[src/rtl/nand_reduce_pipe.sv]
// Pipelined per-channel wide NAND built from registered FANIN-input AND levels.
// Optional define NAND_REDUCE_MODE_EN adds a MODE input (NAND/AND/NOR/OR).
module nand_reduce_pipe #(
   parameter int NUM_IN = 9,
   parameter int NUM_CH = 2,
   parameter int FANIN  = 3
) (
   input  logic                     CLK,
   input  logic                     R,
   input  logic                     EN,
   input  logic                     VI,
`ifdef NAND_REDUCE_MODE_EN
   input  logic [1:0]               MODE,
`endif
   input  logic [NUM_CH*NUM_IN-1:0] A,
   output logic [NUM_CH-1:0]        Y,
   output logic                     VO
);

   function automatic int lvl_w(input int k);
      int w;
      w = NUM_IN;
      for (int i = 0; i < k; i++) w = (w + FANIN - 1) / FANIN;
      return w;
   endfunction

   function automatic int calc_lat();
      int w;
      int l;
      w = NUM_IN;
      l = 0;
      for (int i = 0; i < 32; i++) begin
         if (w > 1) begin
            w = (w + FANIN - 1) / FANIN;
            l++;
         end
      end
      return (l < 1) ? 1 : l;
   endfunction

   localparam int LAT = calc_lat();

   for (genvar k = 1; k <= LAT; k++) begin : g_lvl
      localparam int WI   = lvl_w(k - 1);
      localparam int WO   = lvl_w(k);
      localparam bit LAST = (k == LAT);

      wire  [NUM_CH-1:0][WI-1:0] src;
      wire  [NUM_CH-1:0][WO-1:0] nxt;
      wire                       vin;
      logic [NUM_CH-1:0][WO-1:0] q;
      logic                      v;
`ifdef NAND_REDUCE_MODE_EN
      wire  [1:0]                md;
`endif

      if (k == 1) begin : g_src
         for (genvar c = 0; c < NUM_CH; c++) begin : g_ch
            assign src[c] = A[c*NUM_IN +: NUM_IN];
         end
         assign vin = VI;
`ifdef NAND_REDUCE_MODE_EN
         assign md = MODE;
`endif
      end else begin : g_src
         assign src = g_lvl[k-1].q;
         assign vin = g_lvl[k-1].v;
`ifdef NAND_REDUCE_MODE_EN
         assign md = g_lvl[k-1].g_mreg.mq;
`endif
      end

      // Short last node needs no explicit padding: a narrower reduction is the identity pad.
      for (genvar c = 0; c < NUM_CH; c++) begin : g_ch
         for (genvar n = 0; n < WO; n++) begin : g_node
            localparam int LO  = n * FANIN;
            localparam int CNT = (WI - LO < FANIN) ? (WI - LO) : FANIN;
`ifdef NAND_REDUCE_MODE_EN
            assign nxt[c][n] =
               (md[1] ? (|src[c][LO +: CNT]) : (&src[c][LO +: CNT]))
               ^ (LAST && !md[0]);
`else
            assign nxt[c][n] = (&src[c][LO +: CNT]) ^ LAST;
`endif
         end
      end

      always_ff @(posedge CLK or negedge R) begin
         if (!R) begin
            q <= {(NUM_CH*WO){LAST}};
            v <= 1'b0;
         end else if (EN) begin
            q <= nxt;
            v <= vin;
         end
      end

`ifdef NAND_REDUCE_MODE_EN
      if (!LAST) begin : g_mreg
         logic [1:0] mq;
         always_ff @(posedge CLK or negedge R) begin
            if (!R) mq <= 2'b00;
            else if (EN) mq <= md;
         end
      end
`endif
   end

   assign Y  = g_lvl[LAT].q;
   assign VO = g_lvl[LAT].v;

endmodule

[config.mk]
export PLATFORM = ihp-sg13g2
export DESIGN_NAME = nand_reduce_pipe
export DESIGN_NICKNAME = d
export VERILOG_FILES = /design/src/rtl/nand_reduce_pipe.sv
export SDC_FILE = /design/constraint.sdc
export NUM_CORES = 1
export LEC_CHECK = 0
export ABC_AREA = 1
export BUFFER_PORTS_ARGS = -buffer_cell sg13g2_buf_2
export CORE_AREA = 22 22 85 88
export CTS_BUF_LIST = sg13g2_buf_8
export DETAILED_ROUTE_END_ITERATION = 6
export DIE_AREA = 0 0 107 110
export GPL_TIMING_DRIVEN = 0
export MAX_ROUTING_LAYER = Metal4
export SYNTH_ARGS = -nofsm -noshare
export SYNTH_HDL_FRONTEND = slang
export SYNTH_SLANG_ARGS = --single-unit
[constraint.sdc]
create_clock -name CLK -period 0.8 [get_ports CLK]
set_input_delay 0.08 -clock CLK [delete_from_list [all_inputs] [get_ports CLK]]
set_output_delay 0.08 -clock CLK [all_outputs]
set_load 0.02 [all_outputs]
# Yosys cells after proc, flatten, opt, wreduce, memory -nomap -nowiden
# Cells that the tools add are included.
# word_totals
elab_cells,16
input_bits,22
out_inout_bits,3
register_bits,10
# op_classes
bitwise_logic,2
n_reduce_logical,8
# ops
cell,count
AND reduction 3 bit,8
inverter 1 bit,2

# Logic depth before layout (Yosys ltp)
# logic_depth
ltp_word,2
depth_mapped,5
ltp_nobuf,4

# Worst setup path after synthesis
# OpenSTA, ideal clock, no wires.
# synth_path
path_kind,reg2reg
startpoint,"register, netlist name VO"
endpoint,"register g_lvl[2].v, in the netlist VO"
period_less_slack_ns,0.436
n_path_buf,0
required_ns,0.677
path_stages_with_launch,3
slack_ns,0.364
arrival_time_ns,0.313
setup_time_ns,0.123
cell_sequence,dfrbpq_1 nor2_1 a21oi_1
# synth_lines
element,line,rtl
end signal: assignment,94,v <= vin;
end: declaration,52,logic v;

==> qor.txt <==
Drc violations: 0
Final worst slack: 0.145 ns
Reg-to-reg startpoint: g_lvl[1].q[1]
WP data arrival: 0.66 ns
Post-Route WL: 2070 µm
Top-area cell type share of the netlist area: 47.7%
Core area: 4040 µm²
Hold Path Class: input port to register
IO Port Bufs: 24
Pins over their fanout limit: 0
Hold_buf cts: 0
F_max: 1530 MHz
CP Cell Sequence: buf_2 > buf_16 > buf_1 > nand2_2 > inv_2 > nand2_2 > nand2_2
Vias: 470
Num tapcells: 0
Yosys cell types: 10
Tcrit/Tclk final: 81.9%
CTS Sinks: 10
Sequential fraction of the synthesis area: 47.7%
Synth Warn #: 1
Busiest grt layer: Metal2
Worst VDD drop: 0.00552 V
Die span in y: 110 µm
Hold Crit Start: VI
Cells after synthesis: 75
Power per cell area: 919 nW/µm²
CP Capture Type: register
Num CTS Buffers: 3
Slew margin rel.: 90.7%
Gpl congestion: 0.646
Sum of negative setup slack: 0 ns
Metal2 usage in global routing: 7.60%
Pwr Total: 1.22 mW
Compound-Gate Fraction of Synth Area: 1.77%
Metal4 WL: 16 µm
Crit path from: EN
Initial antenna violation count: 0
Worst-path fanout max: 8
WL Metal2: 1270 µm
Post-synthesis mux area share: 0%
Synth top area cells: dfrbpq_1, nand2_1, nand2_2
Tmin final: 0.655 ns
Crit path top cell by count: nand2_2
Cell Area, Synth: 1030 µm²
Metal3 Track Usage GR: 3.85%
Drt via density: 4.52
Nets: 128
Wire length on Metal3: 783 µm
HPWL Detailed: 1820 µm
Metal4 usage: 0%
Status: finished clean
Yosys top cell by area: dfrbpq_1
Worst path required time: 0.81 ns
Vias in the first global route: 511
1st-iter DRT viols: 20
Clk Latency, worst-skew pair: 0.12 ns
Reg2reg path depth: 4
Synth-to-Final Area Change: 29.5%
Final Hold Fails: 0
Post-Syn Area per Cell: 13.7 µm²
CP Launch Type: input port
GRT Overall Usage: 3.82%
Total I/O pin count: 25
Initial DRT Pass Iterations: 3
Area share of xor/xnor cells in the synthesized design: 0%
Full die area: 11800 µm²
Main combinational cell family by area after synthesis: simple AND/OR/NAND/NOR gates
Share of cells above drive strength 1: 44.2%
Clock transition at path regs: 0.03 ns
Largest net degree at the start of global routing: 9
Routed wire per std cell: 19.9 µm
Post-CTS sizing: 0
Worst hold slack: 0.126 ns
RSZ-0062 raised after global routing: false
First-pass GRT wire length: 3410 µm
Worst slack at placement: 0.0131 ns
Post-detailed-route count of antenna-violating nets: 0
Row Count: 17
Slowest cell on the critical path: buf_1
Clock Path Buffers: 2
Clock skew: 0.00125 ns
Hold depth: 3
Worst-Margin Slew: 0.234 ns
Slew Limit Fails: 0
Max capacitance violation total: 0
#FFs+latches synth: 10
Leakage power: 175 nW
Final global-route overflow total: 0
Initial Util: 25.4%
Max incr delay on CP: 0.20 ns
Endpoints failing setup: 0
CTS root buf: buf_8
Setup Buffers After CTS: 0
Antenna cells: 0
CTS tree: done
Mapped Nets: 97
Simple-gate portion of the synthesized area: 34.3%
H-tree depth: 1
Width of the die: 107 µm
Critical Setup Path Class: input port to register
where the power goes:
group,switching [mW],internal (mW),total [mW]
logic,0.0538,0.0569,0.111
clock network,0.121,0.276,0.397
registers,0.00742,0.707,0.714
through the flow:
step | utilization, % | cells | instance area (µm²)
2_1_floorplan | - | 75 | 1030
3_3_place_gp | 30.8 | 99 | 1240
3_5_place_dp | 31.2 | 101 | 1260
4_1_cts | 32.9 | 104 | 1330
5_1_grt | 32.9 | 104 | 1330
6_report | 32.9 | 104 | 1330
cells in the mapped netlist:
cell type   n
inv_1      15
nand2_1    28
o21ai_1     1
dfrbpq_1   10
nand2_2    13
inv_2       4
nor2_1      1
buf_16      1
inv_4       1
a21oi_1     1
metal layers:
layer / part of all wire [%] / vias to the layer above
Metal5: 0 / -
Metal4: 0.77 / 0
Metal3: 38 / 4
Metal2: 61 / 190
Metal1: - / 276
worst max-delay path: cells and delay by family:
family | cells | cell delay [ns]
AND/OR/NAND/NOR | 3 | 0.18
buffers and inverters | 4 | 0.41
placed cells by master, fill, tap and decap left out, drive strengths merged:
cell type / instances
dfrbpq: 10
nor2: 1
buf: 30
nand2: 41
a21oi: 1
o21ai: 1
inv: 20
cells by family (layout without fill, tap and decap cells):
family,count (synthesis),after routing
flops,10,10
compound gates,2,2
buf+inv,21,50
simple gates,42,42
sequential cells by signal, indices dropped and copies added (netlist names):
register  flops
Y             2
g_lvl.v       1
VO            1
g_lvl.q       6
layout make-up:
type | instances | area (µm²)
timing repair buffer | 26 | 232
multi-input combinational | 44 | 370
inverter | 20 | 122
clock buffer | 3 | 70.8
buffer | 1 | 45.4
fill | 285 | 2710
sequential | 10 | 490
path summary, 6_finish.rpt:
path,slack [ns],endpoint
worst max-delay path,0.14,g_lvl[1].q[4]
worst min-delay path,0.13,g_lvl[1].v
worst max register to register,0.33,Y[0]
worst min register to register,0.29,g_lvl[1].q[3]
max in group asynchronous,0.36,Y[1]
min in group asynchronous,0.15,g_lvl[1].q[1]
Note: power is estimated with default switching activity, not from simulation.
